$ cat config.mk
export PLATFORM = asap7
export DESIGN_NAME = branch_condition_unit_flat
export DESIGN_NICKNAME = d
export VERILOG_FILES = /design/src/rtl/branch_condition_unit_pkg.sv /design/src/rtl/branch_condition_unit_if.sv /design/src/rtl/branch_condition_unit_cond_eval.sv /design/src/rtl/branch_condition_unit.sv /design/src/flat_wrapper.sv
export SDC_FILE = /design/constraint.sdc
export NUM_CORES = 1
export LEC_CHECK = 0
export BUFFER_PORTS_ARGS = -buffer_cell BUFx2_ASAP7_75t_R
export CAP_MARGIN = 40
export CORE_MARGIN = 2
export CORE_UTILIZATION = 50
export CORNER = BC
export DETAILED_ROUTE_END_ITERATION = 16
export GPL_ROUTABILITY_DRIVEN = 0
export PLACE_DENSITY = 0.76
export SLEW_MARGIN = 10
export SYNTH_ARGS = -nofsm -noshare
export SYNTH_HDL_FRONTEND = slang
export SYNTH_SLANG_ARGS = --single-unit
export TNS_END_PERCENT = 5
$ cat constraint.sdc
# times in ps, capacitances in fF
create_clock -name clock -period 270 [get_ports clock]
set_input_delay 0 -clock clock [delete_from_list [all_inputs] [get_ports clock]]
set_output_delay 0 -clock clock [all_outputs]
set_load 0.5 [all_outputs]
$ cat src/rtl/branch_condition_unit_pkg.sv
// Shared CPU definitions: status flag bit positions, condition codes and
// branch-unit state encoding.
package branch_condition_unit_pkg;

  localparam int unsigned NUM_FLAGS = 5;
  localparam int unsigned COND_W    = 4;
  localparam int unsigned CNT_W     = 16;

  // Status register layout {C,Z,L,F,N} = [4:0]
  localparam int unsigned FLAG_C = 4;
  localparam int unsigned FLAG_Z = 3;
  localparam int unsigned FLAG_L = 2;
  localparam int unsigned FLAG_F = 1;
  localparam int unsigned FLAG_N = 0;

  typedef enum logic [COND_W-1:0] {
    COND_EQ = 4'h0,
    COND_NE = 4'h1,
    COND_CS = 4'h2,
    COND_CC = 4'h3,
    COND_HI = 4'h4,
    COND_LS = 4'h5,
    COND_GT = 4'h6,
    COND_LE = 4'h7,
    COND_FS = 4'h8,
    COND_FC = 4'h9,
    COND_LO = 4'hA,
    COND_HS = 4'hB,
    COND_LT = 4'hC,
    COND_GE = 4'hD,
    COND_UC = 4'hE,
    COND_NV = 4'hF
  } cond_e;

  typedef enum logic [1:0] {
    ST_IDLE       = 2'd0,
    ST_WAIT_FLAGS = 2'd1,
    ST_RESOLVE    = 2'd2,
    ST_REDIRECT   = 2'd3
  } state_e;

endpackage

$ cat src/rtl/branch_condition_unit_if.sv
// Branch request / redirect result bundle between the fetch side and the
// branch condition unit.
interface branch_condition_unit_if #(
  parameter int unsigned WIDTH  = 16,
  parameter int unsigned DISP_W = 8
);
  import branch_condition_unit_pkg::*;

  logic                req_valid;
  logic                req_ready;
  logic                is_jump;
  logic [COND_W-1:0]   cond;
  logic [WIDTH-1:0]    pc_in;
  logic [DISP_W-1:0]   disp;
  logic [WIDTH-1:0]    rtarget;
  logic                redirect_valid;
  logic                redirect_ready;
  logic [WIDTH-1:0]    redirect_pc;
  logic                taken;

  modport master (
    output req_valid, is_jump, cond, pc_in, disp, rtarget, redirect_ready,
    input  req_ready, redirect_valid, redirect_pc, taken
  );

  modport slave (
    input  req_valid, is_jump, cond, pc_in, disp, rtarget, redirect_ready,
    output req_ready, redirect_valid, redirect_pc, taken
  );

endinterface

$ cat src/rtl/branch_condition_unit_cond_eval.sv
// Combinational evaluation of a 4-bit condition code against the status flags.
module cond_eval
  import branch_condition_unit_pkg::*;
(
  input  logic [NUM_FLAGS-1:0] flags_i,
  input  logic [COND_W-1:0]    cond_i,
  output logic                 result_c
);

  logic c_f, z_f, l_f, f_f, n_f;

  assign c_f = flags_i[FLAG_C];
  assign z_f = flags_i[FLAG_Z];
  assign l_f = flags_i[FLAG_L];
  assign f_f = flags_i[FLAG_F];
  assign n_f = flags_i[FLAG_N];

  always_comb begin
    result_c = 1'b0;
    case (cond_i)
      COND_EQ: result_c = z_f;
      COND_NE: result_c = ~z_f;
      COND_CS: result_c = c_f;
      COND_CC: result_c = ~c_f;
      COND_HI: result_c = l_f;
      COND_LS: result_c = ~l_f;
      COND_GT: result_c = n_f;
      COND_LE: result_c = ~n_f;
      COND_FS: result_c = f_f;
      COND_FC: result_c = ~f_f;
      COND_LO: result_c = ~l_f & ~z_f;
      COND_HS: result_c = l_f | z_f;
      COND_LT: result_c = ~n_f & ~z_f;
      COND_GE: result_c = n_f | z_f;
      COND_UC: result_c = 1'b1;
      default: result_c = 1'b0;
    endcase
  end

endmodule

$ cat src/rtl/branch_condition_unit.sv
// Resolves Bcond/Jcond requests: waits for final flags, evaluates the
// condition and presents the next PC on a ready/valid redirect port.
module branch_condition_unit
  import branch_condition_unit_pkg::*;
#(
  parameter int unsigned WIDTH  = 16,
  parameter int unsigned DISP_W = 8
) (
  input  logic                  clock,
  input  logic                  reset,
  input  logic [NUM_FLAGS-1:0]  flags_in,
  input  logic                  flags_pending,
  input  logic                  flush,
  branch_condition_unit_if.slave bus,
  output logic [CNT_W-1:0]      taken_count
);

  state_e              state_q;
  logic                req_ready_q;
  logic                redirect_valid_q;
  logic                taken_q;
  logic [WIDTH-1:0]    redirect_pc_q;
  logic [CNT_W-1:0]    count_q;

  logic                is_jump_q;
  logic [COND_W-1:0]   cond_q;
  logic [WIDTH-1:0]    pc_q;
  logic [DISP_W-1:0]   disp_q;
  logic [WIDTH-1:0]    rtarget_q;

  logic                cond_hit_c;
  logic                accept_c;
  logic [WIDTH-1:0]    disp_ext_c;
  logic [WIDTH-1:0]    target_c;

  cond_eval u_cond_eval (
    .flags_i  (flags_in),
    .cond_i   (cond_q),
    .result_c (cond_hit_c)
  );

  assign accept_c   = bus.req_valid & req_ready_q;
  assign disp_ext_c = {{(WIDTH-DISP_W){disp_q[DISP_W-1]}}, disp_q};

  // Next PC: register target, PC-relative target, or fall-through; wraps mod 2^WIDTH
  always_comb begin
    target_c = pc_q + WIDTH'(1);
    if (cond_hit_c) begin
      target_c = is_jump_q ? rtarget_q : (pc_q + disp_ext_c);
    end
  end

  // Control FSM with registered handshake outputs; flush overrides every state
  always_ff @(posedge clock or negedge reset) begin
    if (!reset) begin
      state_q          <= ST_IDLE;
      req_ready_q      <= 1'b1;
      redirect_valid_q <= 1'b0;
      taken_q          <= 1'b0;
      redirect_pc_q    <= '0;
      count_q          <= '0;
      is_jump_q        <= 1'b0;
      cond_q           <= '0;
      pc_q             <= '0;
      disp_q           <= '0;
      rtarget_q        <= '0;
    end else if (flush) begin
      state_q          <= ST_IDLE;
      req_ready_q      <= 1'b1;
      redirect_valid_q <= 1'b0;
    end else begin
      case (state_q)
        ST_IDLE: begin
          if (accept_c) begin
            is_jump_q   <= bus.is_jump;
            cond_q      <= bus.cond;
            pc_q        <= bus.pc_in;
            disp_q      <= bus.disp;
            rtarget_q   <= bus.rtarget;
            req_ready_q <= 1'b0;
            state_q     <= flags_pending ? ST_WAIT_FLAGS : ST_RESOLVE;
          end
        end
        ST_WAIT_FLAGS: begin
          if (!flags_pending) begin
            state_q <= ST_RESOLVE;
          end
        end
        ST_RESOLVE: begin
          taken_q          <= cond_hit_c;
          redirect_pc_q    <= target_c;
          redirect_valid_q <= 1'b1;
          state_q          <= ST_REDIRECT;
        end
        ST_REDIRECT: begin
          if (bus.redirect_ready) begin
            if (taken_q && (count_q != '1)) begin
              count_q <= count_q + CNT_W'(1);
            end
            redirect_valid_q <= 1'b0;
            req_ready_q      <= 1'b1;
            state_q          <= ST_IDLE;
          end
        end
        default: begin
          redirect_valid_q <= 1'b0;
          req_ready_q      <= 1'b1;
          state_q          <= ST_IDLE;
        end
      endcase
    end
  end

  assign bus.req_ready      = req_ready_q;
  assign bus.redirect_valid = redirect_valid_q;
  assign bus.redirect_pc    = redirect_pc_q;
  assign bus.taken          = taken_q;
  assign taken_count        = count_q;

endmodule

$ cat src/flat_wrapper.sv
// flat-port wrapper written by rule: the top's interface ports become plain ports
module branch_condition_unit_flat import branch_condition_unit_pkg::*;
#(
  parameter int unsigned WIDTH  = 16,
  parameter int unsigned DISP_W = 8
)
  (clock, reset, flags_in, flags_pending, flush, taken_count, bus_req_valid, bus_is_jump, bus_cond, bus_pc_in, bus_disp, bus_rtarget, bus_redirect_ready, bus_req_ready, bus_redirect_valid, bus_redirect_pc, bus_taken);
  branch_condition_unit_if #(.WIDTH(WIDTH), .DISP_W(DISP_W)) bus_i ();
  input  logic clock;
  input  logic reset;
  input  logic [NUM_FLAGS-1:0] flags_in;
  input  logic flags_pending;
  input  logic flush;
  output logic [CNT_W-1:0] taken_count;
  input wire logic [$bits(bus_i.req_valid)-1:0] bus_req_valid;
  input wire logic [$bits(bus_i.is_jump)-1:0] bus_is_jump;
  input wire logic [$bits(bus_i.cond)-1:0] bus_cond;
  input wire logic [$bits(bus_i.pc_in)-1:0] bus_pc_in;
  input wire logic [$bits(bus_i.disp)-1:0] bus_disp;
  input wire logic [$bits(bus_i.rtarget)-1:0] bus_rtarget;
  input wire logic [$bits(bus_i.redirect_ready)-1:0] bus_redirect_ready;
  output wire logic [$bits(bus_i.req_ready)-1:0] bus_req_ready;
  output wire logic [$bits(bus_i.redirect_valid)-1:0] bus_redirect_valid;
  output wire logic [$bits(bus_i.redirect_pc)-1:0] bus_redirect_pc;
  output wire logic [$bits(bus_i.taken)-1:0] bus_taken;
  assign bus_i.req_valid = bus_req_valid;
  assign bus_i.is_jump = bus_is_jump;
  assign bus_i.cond = bus_cond;
  assign bus_i.pc_in = bus_pc_in;
  assign bus_i.disp = bus_disp;
  assign bus_i.rtarget = bus_rtarget;
  assign bus_i.redirect_ready = bus_redirect_ready;
  assign bus_req_ready = bus_i.req_ready;
  assign bus_redirect_valid = bus_i.redirect_valid;
  assign bus_redirect_pc = bus_i.redirect_pc;
  assign bus_taken = bus_i.taken;
  branch_condition_unit #(.WIDTH(WIDTH), .DISP_W(DISP_W)) u_core (.clock(clock), .reset(reset), .flags_in(flags_in), .flags_pending(flags_pending), .flush(flush), .bus(bus_i), .taken_count(taken_count));
endmodule
Word-level counts from Yosys, hierarchy flattened
Cells that the tools add are included.
Widths: inputs -> output; s select.
{"block": "op_classes", "n_bitwise": 11, "eq_ne": 21, "muxes": 16, "reduce_logical": 11, "addsub": 3}
{"cell": "$add 16x1->16 const B", "count": 2}
{"cell": "$mux 16", "count": 2}
{"cell": "$eq 4x4->1 const B", "count": 7}
{"cell": "$add 16x16->16", "count": 1}
{"cell": "$eq 4x3->1 const B", "count": 4}
{"cell": "$ne 16x16->1 const B", "count": 1}
{"cell": "$pmux 1 s15", "count": 1}
{"cell": "$mux 2", "count": 5}
{"cell": "$reduce_and 3->1", "count": 3}
{"cell": "$eq 4x2->1 const B", "count": 2}
{"cell": "$pmux 2 s4", "count": 1}
{"cell": "$ne 3x3->1 const B", "count": 2}
{"cell": "$not 1->1", "count": 6}
{"cell": "$reduce_bool 3->1", "count": 2}
{"cell": "$mux 1", "count": 5}
{"cell": "$eq 2x2->1 const B", "count": 2}
{"cell": "$eq 4x1->1 const B", "count": 1}
{"cell": "$logic_not 4->1", "count": 1}
{"cell": "$pmux 1 s2", "count": 2}
{"cell": "$reduce_and 2->1", "count": 2}
{"cell": "$reduce_and 4->1", "count": 1}
{"cell": "$and 1x1->1", "count": 3}
{"cell": "$ne 3x2->1 const B", "count": 1}
{"cell": "$eq 2x1->1 const B", "count": 1}
{"cell": "3 further kinds", "count": 4}
{"block": "totals", "register_bits": 82, "in_bits": 56, "out_inout_bits": 35}

Logic depth before layout (Yosys ltp)
Gate-level depths: netlist (run 1).
{"block": "logic_depth", "depth_word": 4, "depth_mapped": 10, "ltp_nobuf": 9}

Cells and area by module
Synthesis (run 1) repeated with hierarchy kept, for this count alone.
{"block": "unflattened", "cells_unflattened": 546, "hier_area_um2": 76.866}
{"mod": "branch_condition_unit", "cells_per_inst": 517, "seq_area_each_um2": 31.085, "area_each_um2": 73.979, "n_inst": 1}
{"mod": "cond_eval", "cells_per_inst": 29, "seq_area_each_um2": 0.000, "area_each_um2": 2.887, "n_inst": 1}

Least setup slack after synthesis (run 1)
Ideal clock, no wire load.
{"block": "synth_path", "path_kind": "flip-flop to flip-flop", "startpoint": "register u_core.pc_q[3]", "endpoint": "register u_core.redirect_pc_q[13], in the netlist u_core.bus.redirect_pc[13]", "t_required_ps": 264.1, "path_buffers": 2, "period_less_slack_ps": 269.9, "arrival_time_ps": 264.0, "setup_ps": 5.9, "path_slack_ps": 0.1, "path_stages_with_launch": 10, "path_cell_list": "DFFASRHQNx1 > BUFx6f > OR5x1 > OR5x1 > BUFx3 > OR3x1 > XNOR2x1 > OA211x2 > OR3x1 > OA211x2"}
{"block": "synth_via", "elab_chain_len": 3}
{"item": "from (decl)", "line": "branch_condition_unit.sv:27", "rtl": "logic [WIDTH-1:0] pc_q;"}
{"item": "from (signal assigned)", "line": "branch_condition_unit.sv:77", "rtl": "pc_q <= bus.pc_in;"}
{"item": "$add 16x16->16", "line": "branch_condition_unit.sv:49", "rtl": "target_c = is_jump_q ? rtarget_q : (pc_q + disp_ext_c);"}
{"item": "$mux 16", "line": "branch_condition_unit.sv:49"}
{"item": "$mux 16 (*)", "line": "branch_condition_unit.sv:48", "rtl": "if (cond_hit_c) begin"}
{"item": "to (signal assigned)", "line": "branch_condition_unit.sv:91", "rtl": "redirect_pc_q <= target_c;"}
{"item": "to (decl)", "line": "branch_condition_unit.sv:22", "rtl": "logic [WIDTH-1:0] redirect_pc_q;"}
Mark *: on every way between the ends. The rest lies on a longest branch, timed or not.
A chain may end at the register's enable or synchronous reset.

Worst setup path after layout (run 1)
{"block": "layout_path", "startpoint": "register u_core.pc_q[1]", "endpoint": "register u_core.redirect_pc_q[14], in the netlist u_core.bus.redirect_pc[14]"}
The elaborated chain is that of the path after synthesis.

==> impl_results.md, run 1 <==
* Setup TNS at 0 ps
* Critical Path End: u_core.bus.redirect_pc[14]$_DFFE_PN0P_
* Remaining Overflow, GRT at 0
* Startpoint Class: register
* Most frequently used flop master after synthesis: DFFASRHQNx1
* Syn Inst Count at ~550
* Clock tree buffer depth at 2
* Fmax at 3810 MHz
* Pwr per Cell Area at 22200 nW/um^2
* Post-route cell area at ~110 um^2
* Worst setup path class: reg -> reg
* Clk pwr share at 12.9%
* Vias at 6556
* Initial Utilization at 51.2%
* Maximum vdd ir drop at 0.00699 V
* Worst R2R Start: u_core.pc_q[1]$_DFFE_PN0P_
* DP HPWL at about 1300 um
* Synth top area share at 40.6%
* CP Data Arrival Time at between 200 and 300 ps
* RSZ-0062 raised after global routing: no
* Worst setup EP type: register
* Most frequent cells in the layout: 288 x BUFx2, 82 x DFFASRHQNx1, 82 x TIEHIx1, 68 x AO21x1
* Total routed wirelength at 1920 um
* Number of cells on the critical path at 9
* Area delta synth->final at 38.9%
* Crit-path max cell delay at around 51 ps
* Crit-path max FO at 4
* Clock insertion delay at the later pin of the skew report at 51 ps
* Port buffer count at 90
* Synthesized flop and latch total at between 80 and 90
* Synth area leader: DFFASRHQNx1
* Crit-path cells: INVx1 -> FAx1 -> MAJx2 -> MAJx2 -> OA22x2 -> OR3x1 -> OA211x2 -> XNOR2x2 -> OA211x2
* Min Tclk post-route at 263 ps
* Tot GR Track Use at 8.48%
* Async set-or-reset flop fraction in the synthesized netlist at 100%
* Tightest Pin Transition at 144 ps
* R2R setup slack at a little over 7 ps
* Sw Share at 37.0%
* Worst R2R End: u_core.bus.redirect_pc[14]$_DFFE_PN0P_
* Residual DRC at 0
* Synthesis Warnings at 1
* Max cap viols at 0
* CTS Buf Count at 9
* LEAKAGE at roughly 56 nW
* Share of layout cells above drive strength 1 at 49.5%
* Die Area at approximately 270 um^2
* CTS resizes at 0
* Cell area after synthesis at 76.5 um^2
* Status: complete, no violations
* Final Skew at 4.18 ps
* H-tree depth at 3
* Cell Int Power at 0.00149 W
* Pre-antenna DRT Iters at 4
* Data required time of the critical path at 307 ps
* Post-DR wirelength/cell at around 1.9 um
* Critical Path Start: u_core.pc_q[1]$_DFFE_PN0P_
* Final Cycle Share at 97.3%
* Core area at 150 um^2
* Worst path slowest cell: DFFASRHQNx1
* Final setup viols at 0
* Post-route ant nets at 0
* Crit path max-delay family: adder cells
* Diode count at 0
* Psw at 0.000874 W
* Largest net degree at the start of global routing at 39
* I/O pin count at 91
* Final-layout fill cell count at 685
* Final hold viol count at 0
* Post-DP Area at 89.8 um^2
* Commonest non-fill, non-tap cell in the layout: BUFx2
* Nets at 981
* Root Buffer: BUFx4
* Most area-consuming cells after synthesis: DFFASRHQNx1 41%, AO21x1 7.8%, NOR2x1 6.2%
* Clock sink count at 82
* Clk slew on worst S/H paths at a little over 20 ps
* Reg2reg path depth at 9
* FP Rows at 45
* Slew headroom at 54.9%
* Vias in the first global route at about 6200
* Hold Slack at 5.29 ps
* DR iter-0 viols at about 170
* Hold/Removal Path Class: in -> reg
* Yosys cell types at 37
* Slew Viols, Final at 0
* Post-synthesis sequential area ratio at 40.6%
* CTS tree: built
* Syn Area/Cell at roughly 0.14 um^2
* Seq pwr share at 29.7%
* Logic gate share of total power at 57.4%
* First-pass GRT wire length at 2970 um
* Die Height at 16.4 um
* Die width at 16.4 um
* Drt via density at 6.44
* Worst path buffer plus inverter count at 1
-- Yosys cell counts, types with 2 or more instances --
master / number
DFFASRHQNx1: 82
AO21x1: 68
INVx1: 54
NOR2x1: 54
BUFx2: 31
OR3x1: 30
XNOR2x2: 28
AND2x2: 22
NAND2x1: 18
OA21x2: 18
XOR2x2: 17
OAI21x1: 13
AND3x1: 12
OA211x2: 12
OR4x1: 12
AO221x1: 9
OR2x2: 9
OA22x2: 8
AND4x1: 7
AOI21x1: 6
AO22x1: 4
OR5x1: 4
AND5x1: 3
AOI211x1: 3
BUFx3: 3
BUFx6f: 3
MAJx2: 3
AO211x2: 2
AO32x1: 2
NAND3x1: 2
-- metal layers --
layer	GRT usage (%)	wire length, um	up-vias
M6	0	0	0
M3	18.5	1010	432
M5	2.66	80	0
M4	2.78	212	73
M2	17.1	612	3521
M7	0	0	-
M1	-	-	2530
-- per-stage QoR --
stage	setup slack, ps	total power (W)	util [%]	cells
after floorplan	0.101	0.00172	-	627
after global placement	14.6	0.00191	60.0	805
after detailed placement	11.3	0.00193	60.0	805
after CTS	6.43	0.00234	69.5	985
after global routing	2.16	0.00244	71.1	1018
final	7.27	0.00236	71.1	1018
-- logic make-up after synthesis --
family,synth area share (%)
buf+inv,6.96
other cells,0.0572
compound gates,21.1
fa+ha+maj,0.781
xor+xnor,9.66
simple gates,20.8
flops,40.6
-- worst min path at each step --
| stage | start | to | slack [ps] | cells after the start |
|---|---|---|---|---|
| after floorplan | reset | u_core.bus.req_ready$_DFFE_PN1P_ | -26 | 0 |
| after global placement | flags_pending | u_core.state_q[0]$_DFFE_PN0P_ | 15 | 3 |
| after detailed placement | bus_disp[4] | u_core.disp_q[4]$_DFFE_PN0P_ | 15 | 2 |
| after CTS | bus_rtarget[6] | u_core.rtarget_q[6]$_DFFE_PN0P_ | -4 | 5 |
| after global routing | flush | u_core.state_q[0]$_DFFE_PN0P_ | 6 | 6 |
| final | flush | u_core.state_q[0]$_DFFE_PN0P_ | 5 | 6 |
-- worst reg2reg max path, stage by stage (launching register included) --
cell,delay (ps)
DFFASRHQNx1,51
INVx1,17
FAx1,24
MAJx2,26
MAJx2,23
OA22x2,23
OR3x1,21
OA211x2,27
XNOR2x2,21
OA211x2,19
-- power by group through the flow --
stage          combinational [W]  clock [W]  sequential (W)
6_report                 0.00136   0.000304        0.000703
5_1_grt                  0.00141   0.000317        0.000711
4_1_cts                  0.00134   0.000304        0.000703
3_5_place_dp             0.00121          0        0.000715
3_3_place_gp             0.00120          0        0.000712
2_1_floorplan            0.00102          0        0.000690
-- final cells by class --
class                   instances  area, um^2  share of cell area (%)
clock inverters                 5       0.962                   0.905
clock buffers                  10        1.15                    1.08
flip-flops and latches         82        31.1                    29.2
tie cells                      82        3.59                    3.37
inverters                      54        2.36                    2.22
multi-input cells             372        40.2                    37.9
well taps                      90        2.62                    2.47
repair buffers                323        24.3                    22.9
-- flip-flops by register name (all words and copies together) (netlist names) --
signal	cells
u_core.bus.redirect_pc	16
u_core.bus.redirect_valid	1
u_core.bus.req_ready	1
u_core.bus.taken	1
u_core.cond_q	4
u_core.disp_q	8
u_core.is_jump_q	1
u_core.pc_q	16
u_core.rtarget_q	16
u_core.state_q	2
u_core.taken_count	16
-- timing repair --
action,CTS,global route
setup buffers,0,0
endpoints found under the hold margin,92,33
hold buffers,165,33
No activity file was read; power rests on OpenSTA's default activity.
==> run 2, diff against run 1 <==
Settings changed: MAX_ROUTING_LAYER from default to M5.
==> impl_results.md, run 2 (same netlist as run 1, synthesis figures left out) <==
* PnR worst setup slack at 6.71 ps
* Slew headroom at 55.0%
* Remaining Overflow, GRT at 0
* Non-Filler Instances at 1019
* Status: complete, no violations
* Share of layout cells above drive strength 1 at 49.5%
* Min Tclk post-route at 263 ps
* Nets at approximately 980
* Root Buffer: BUFx4
* Final hold viol count at 0
* Most frequent cells in the layout: 289 x BUFx2, 82 x DFFASRHQNx1, 82 x TIEHIx1, 68 x AO21x1
* Post-DR wirelength/cell at 1.90 um
* Fmax at 3800 MHz
* Commonest non-fill, non-tap cell in the layout: BUFx2
* First-pass GRT wire length at 2950 um
* CTS tree: built
* Crit-path max FO at 4
* LEAKAGE at 56.4 nW
* Die Area at about 270 um^2
* Post-DP Area at about 90 um^2
* Pwr per Cell Area at 22300 nW/um^2
* Tot GR Track Use at 11.1%
* Inst Count DP at roughly 810
* Final-layout fill cell count at 696
* DP HPWL at ~1300 um
* Data required time of the critical path at 306 ps
* Clk slew on worst S/H paths at just under 20 ps
* Slew Viols, Final at 0
* CP Data Arrival Time at 299 ps
* Area delta synth->final at 38.3%
* Max cap viols at 0
* Diode count at 0
* RSZ-0062 raised after global routing: no
* FP Rows at 45
* Footprint of the multi-input gates at slightly above 40 um^2
* CTS Buf Count at 9
* Largest net degree at the start of global routing at 39
* Startpoint Class: register
* Vias at 6644
* Hold Slack at 5.78 ps
* I/O pin count at slightly above 90
* Flip-flop and latch area at 31.1 um^2
* Die Height at 16.4 um
* Die width at roughly 16 um
* Worst setup path class: reg -> reg
* Final setup viols at 0
* Pre-antenna DRT Iters at 4
* R2R setup slack at 7 ps
* Setup TNS at 0 ps
* Setup bufs post-CTS at 0
* Drt via density at around 6.5
* Maximum vdd ir drop at 0.00578 V
* Final Cycle Share at 97.5%
* Clock insertion delay at the later pin of the skew report at slightly above 50 ps
* Initial Utilization at 51.2%
* Vias in the first global route at slightly above 6000
* Core area at 150 um^2
* Hold/Removal Path Class: in -> reg
* Dpl ws at 11.3 ps
* Tightest Pin Transition at 144 ps
* Post-route cell area at 106 um^2
* DR iter-0 viols at between 200 and 250
* H-tree depth at 3
* Worst setup EP type: register
* Port buffer count at 90
* Clock sink count at 82
* Final Skew at slightly below 4 ps
* Clock tree buffer depth at 2
* Post-route ant nets at 0
* Total routed wirelength at 1940 um
* Residual DRC at 0
[run 2: cell count changes in the layout (fill, tap and decap cells not counted)]
cell	change
INVx3	+2
BUFx2	+1
CKINVDCx5p33	-1
CKINVDCx6p67	-1
[run 2: cell type report]
| type | count | area share, % |
|---|---|---|
| clock buffers | 11 | 1.16 |
| clock inverters | 5 | 0.413 |
| inverters | 54 | 2.23 |
| multi-input cells | 372 | 38.0 |
| flip-flops and latches | 82 | 29.4 |
| well taps | 90 | 2.48 |
| tie cells | 82 | 3.39 |
| repair buffers | 323 | 22.9 |
[run 2: worst max-delay path: stages, from the launching register on]
cell,delay (ps)
DFFASRHQNx1,51
INVx1,16
FAx1,24
MAJx2,25
MAJx2,22
OA22x2,23
OR3x1,21
OA211x2,27
XNOR2x2,21
OA211x2,19
[run 2: timing repair]
item / CTS / global route
endpoints found under the setup margin: 0 / 0
resized for setup: 0 / 0
hold buffers: 165 / 33
endpoints found under the hold margin: 92 / 33
[run 2: worst paths after layout]
| kind | startpoint | end | cells after the start |
|---|---|---|---|
| min in group asynchronous | reset | u_core.bus.req_ready$_DFFE_PN1P_ | 6 |
| worst max register to register | u_core.pc_q[1]$_DFFE_PN0P_ | u_core.bus.redirect_pc[14]$_DFFE_PN0P_ | 9 |
| max in group asynchronous | reset | u_core.taken_count[13]$_DFFE_PN0P_ | 6 |
| worst min-delay path | bus_pc_in[13] | u_core.pc_q[13]$_DFFE_PN0P_ | 7 |
| worst min register to register | u_core.taken_count[12]$_DFFE_PN0P_ | u_core.taken_count[12]$_DFFE_PN0P_ | 1 |
| worst max-delay path | u_core.pc_q[1]$_DFFE_PN0P_ | u_core.bus.redirect_pc[14]$_DFFE_PN0P_ | 9 |
[run 2: per-stage QoR]
step | power (W) | util, %
floorplan | 0.00172 | -
global placement | 0.00191 | 60.0
detailed placement | 0.00193 | 60.0
CTS | 0.00233 | 69.2
global route | 0.00243 | 70.8
finish | 0.00236 | 70.8
[run 2: where the power goes]
part / leakage [nW] / switching (W) / internal, W
clock network: 1.28 / 0.000176 / 0.000122
logic: 45.7 / 0.000572 / 0.000783
registers: 9.44 / 0.000118 / 0.000586
[run 2: layer usage]
metal / vias to the layer above / routed length (um) / part of all wire (%) / GRT usage (%)
M1: 2532 / - / - / -
M2: 3567 / 617 / 32 / 17.6
M3: 465 / 1020 / 52 / 18.2
M4: 80 / 207 / 11 / 2.53
M5: 0 / 96 / 5.0 / 2.95
M6: 0 / 0 / 0 / -
M7: - / 0 / 0 / -
==> run 3, diff against run 2 <==
Settings changed: CELL_PAD_IN_SITES_DETAIL_PLACEMENT from default to 0, CELL_PAD_IN_SITES_GLOBAL_PLACEMENT from default to 1, CORE_UTILIZATION 50 to 46, PLACE_DENSITY 0.76 to default, PLACE_DENSITY_LB_ADDON from default to 0.1.
Clock period 270 ps to 290 ps, I/O delays scaled along.
==> impl_results.md, run 3 (same netlist as run 1, synthesis figures left out) <==
* Sw Share at 36.3%
* Area delta synth->final at 36.7%
* Crit-path max FO at 4
* Pre-antenna DRT Iters at 4
* CTS tree: built
* Final Skew at 3.17 ps
* Fmax at 3810 MHz
* Vias in the first global route at 5811
* Final Cycle Share at 90.4%
* Setup TNS at 0 ps
* Die Height at 16.9 um
* Total Power Consumption at ~0.0021 W
* RSZ-0062 raised after global routing: no
* Core area at roughly 160 um^2
* Data required time of the critical path at 326 ps
* Maximum vdd ir drop at 0.00469 V
* I/O pin count at 91
* Pwr per Cell Area at 20500 nW/um^2
* Post-route ant nets at 0
* # hold bufs at CTS at 163
* Hold Slack at 3.46 ps
* Clk pwr share at 11.9%
* H-tree depth at 3
* Tightest Pin Transition at 111 ps
* Flip-flop and latch area at 31.1 um^2
* LEAKAGE at 55.1 nW
* Port buffer count at 90
* Max cap viols at 0
* PnR worst setup slack at ~28 ps
* Commonest non-fill, non-tap cell in the layout: BUFx2
* Min Tclk post-route at 262 ps
* First-pass GRT wire length at roughly 2800 um
* CP Data Arrival Time at 298 ps
* Post-route cell area at approximately 100 um^2
* Slew headroom at 65.2%
* DP HPWL at 1260 um
* Clock insertion delay at the later pin of the skew report at 49 ps
* Clock tree buffer depth at 2
* Wl on M2 at 712 um
* Final setup viols at 0
* CTS Buf Count at 9
* Clk slew on worst S/H paths at 19 ps
* Tot GR Track Use at 9.75%
* Root Buffer: BUFx4
* Drt via density at between 6 and 7
* Post-DP Area at 88.8 um^2
* Routed wl M3 at 857 um
* Vias at 6445
* Most frequent cells in the layout: 287 x BUFx2, 82 x DFFASRHQNx1, 82 x TIEHIx1, 68 x AO21x1
* Share of layout cells above drive strength 1 at 48.7%
* Diode count at 0
* Die width at 16.9 um
* Cell Int Power at 0.00136 W
* Logic gate share of total power at 57.2%
* Post-DR wirelength/cell at about 1.8 um
* Remaining Overflow, GRT at 0
* DR iter-0 viols at around 170
* Largest net degree at the start of global routing at 40
* Slew Viols, Final at 0
* Startpoint Class: register
* Status: complete, no violations
* Seq pwr share at slightly above 30%
* Worst setup EP type: register
* Psw at 0.000778 W
* Hold/Removal Path Class: in -> async
* FP Rows at 47
* Final hold viol count at 0
* Wire length on M4 at 178 um
* Residual DRC at 0
* Die Area at between 200 and 300 um^2
* Dpl ws at 30.5 ps
* Final-layout fill cell count at 864
* Initial Utilization at 47.1%
* Total routed wirelength at 1810 um
* Nets at 968
* Clock sink count at 82
* Setup bufs post-CTS at 0
* Footprint of the multi-input gates at ~40 um^2
* Worst setup path class: reg -> reg
* CTS resizes at 0
## run 3: final timing paths
check                                                         end  depth (start not counted)  slack, ps                                from
min in group clock                  u_core.state_q[0]$_DFFE_PN0P_                          6          4                               flush
min reg2reg                    u_core.taken_count[12]$_DFFE_PN0P_                          1         45  u_core.taken_count[12]$_DFFE_PN0P_
max                        u_core.bus.redirect_pc[14]$_DFFE_PN0P_                          9         28        u_core.disp_q[0]$_DFFE_PN0P_
max in group asynchronous            u_core.cond_q[1]$_DFFE_PN0P_                          5        247                               reset
max reg2reg                u_core.bus.redirect_pc[14]$_DFFE_PN0P_                          9         28        u_core.disp_q[0]$_DFFE_PN0P_
min                                 u_core.state_q[0]$_DFFE_PN0P_                          5          3                               reset
## run 3: worst max-delay path, cell delays in order, from the launching register on
cell and delay [ps]:
DFFASRHQNx1 55, NOR2x1 15, FAx1 22, MAJx2 25, MAJx2 23, OA22x2 23, OR3x1 20, OA211x2 27
XNOR2x2 21, OA211x2 18
## run 3: metrics by stage
step | cells | util (%)
final | 1009 | 64.4
after global routing | 1009 | 64.4
after CTS | 976 | 62.9
after detailed placement | 798 | 54.7
after global placement | 798 | 54.7
after floorplan | 627 | -
## run 3: layer usage
layer	global-route usage (%)	vias to the layer above	share of wire, %
M4	2.59	63	9.8
M3	14.3	347	47
M6	-	0	0
M2	17.6	3531	39
M7	-	-	0
M5	2.05	0	3.6
M1	-	2504	-
## run 3: final cells by class
class	instances	area share (%)
multi-input cells	372	38.5
flip-flops and latches	82	29.7
repair buffers	310	22.1
tie cells	82	3.43
well taps	94	2.62
inverters	54	2.26
clock buffers	11	1.12
clock inverters	4	0.321
## run 3: power by group through the flow
stage / Clock (W) / Combinational, W / Sequential (W)
detailed placement: 0 / 0.00110 / 0.000675
global placement: 0 / 0.00109 / 0.000674
global route: 0.000269 / 0.00128 / 0.000672
CTS: 0.000257 / 0.00121 / 0.000664
finish: 0.000254 / 0.00122 / 0.000664
floorplan: 0 / 0.000954 / 0.000643
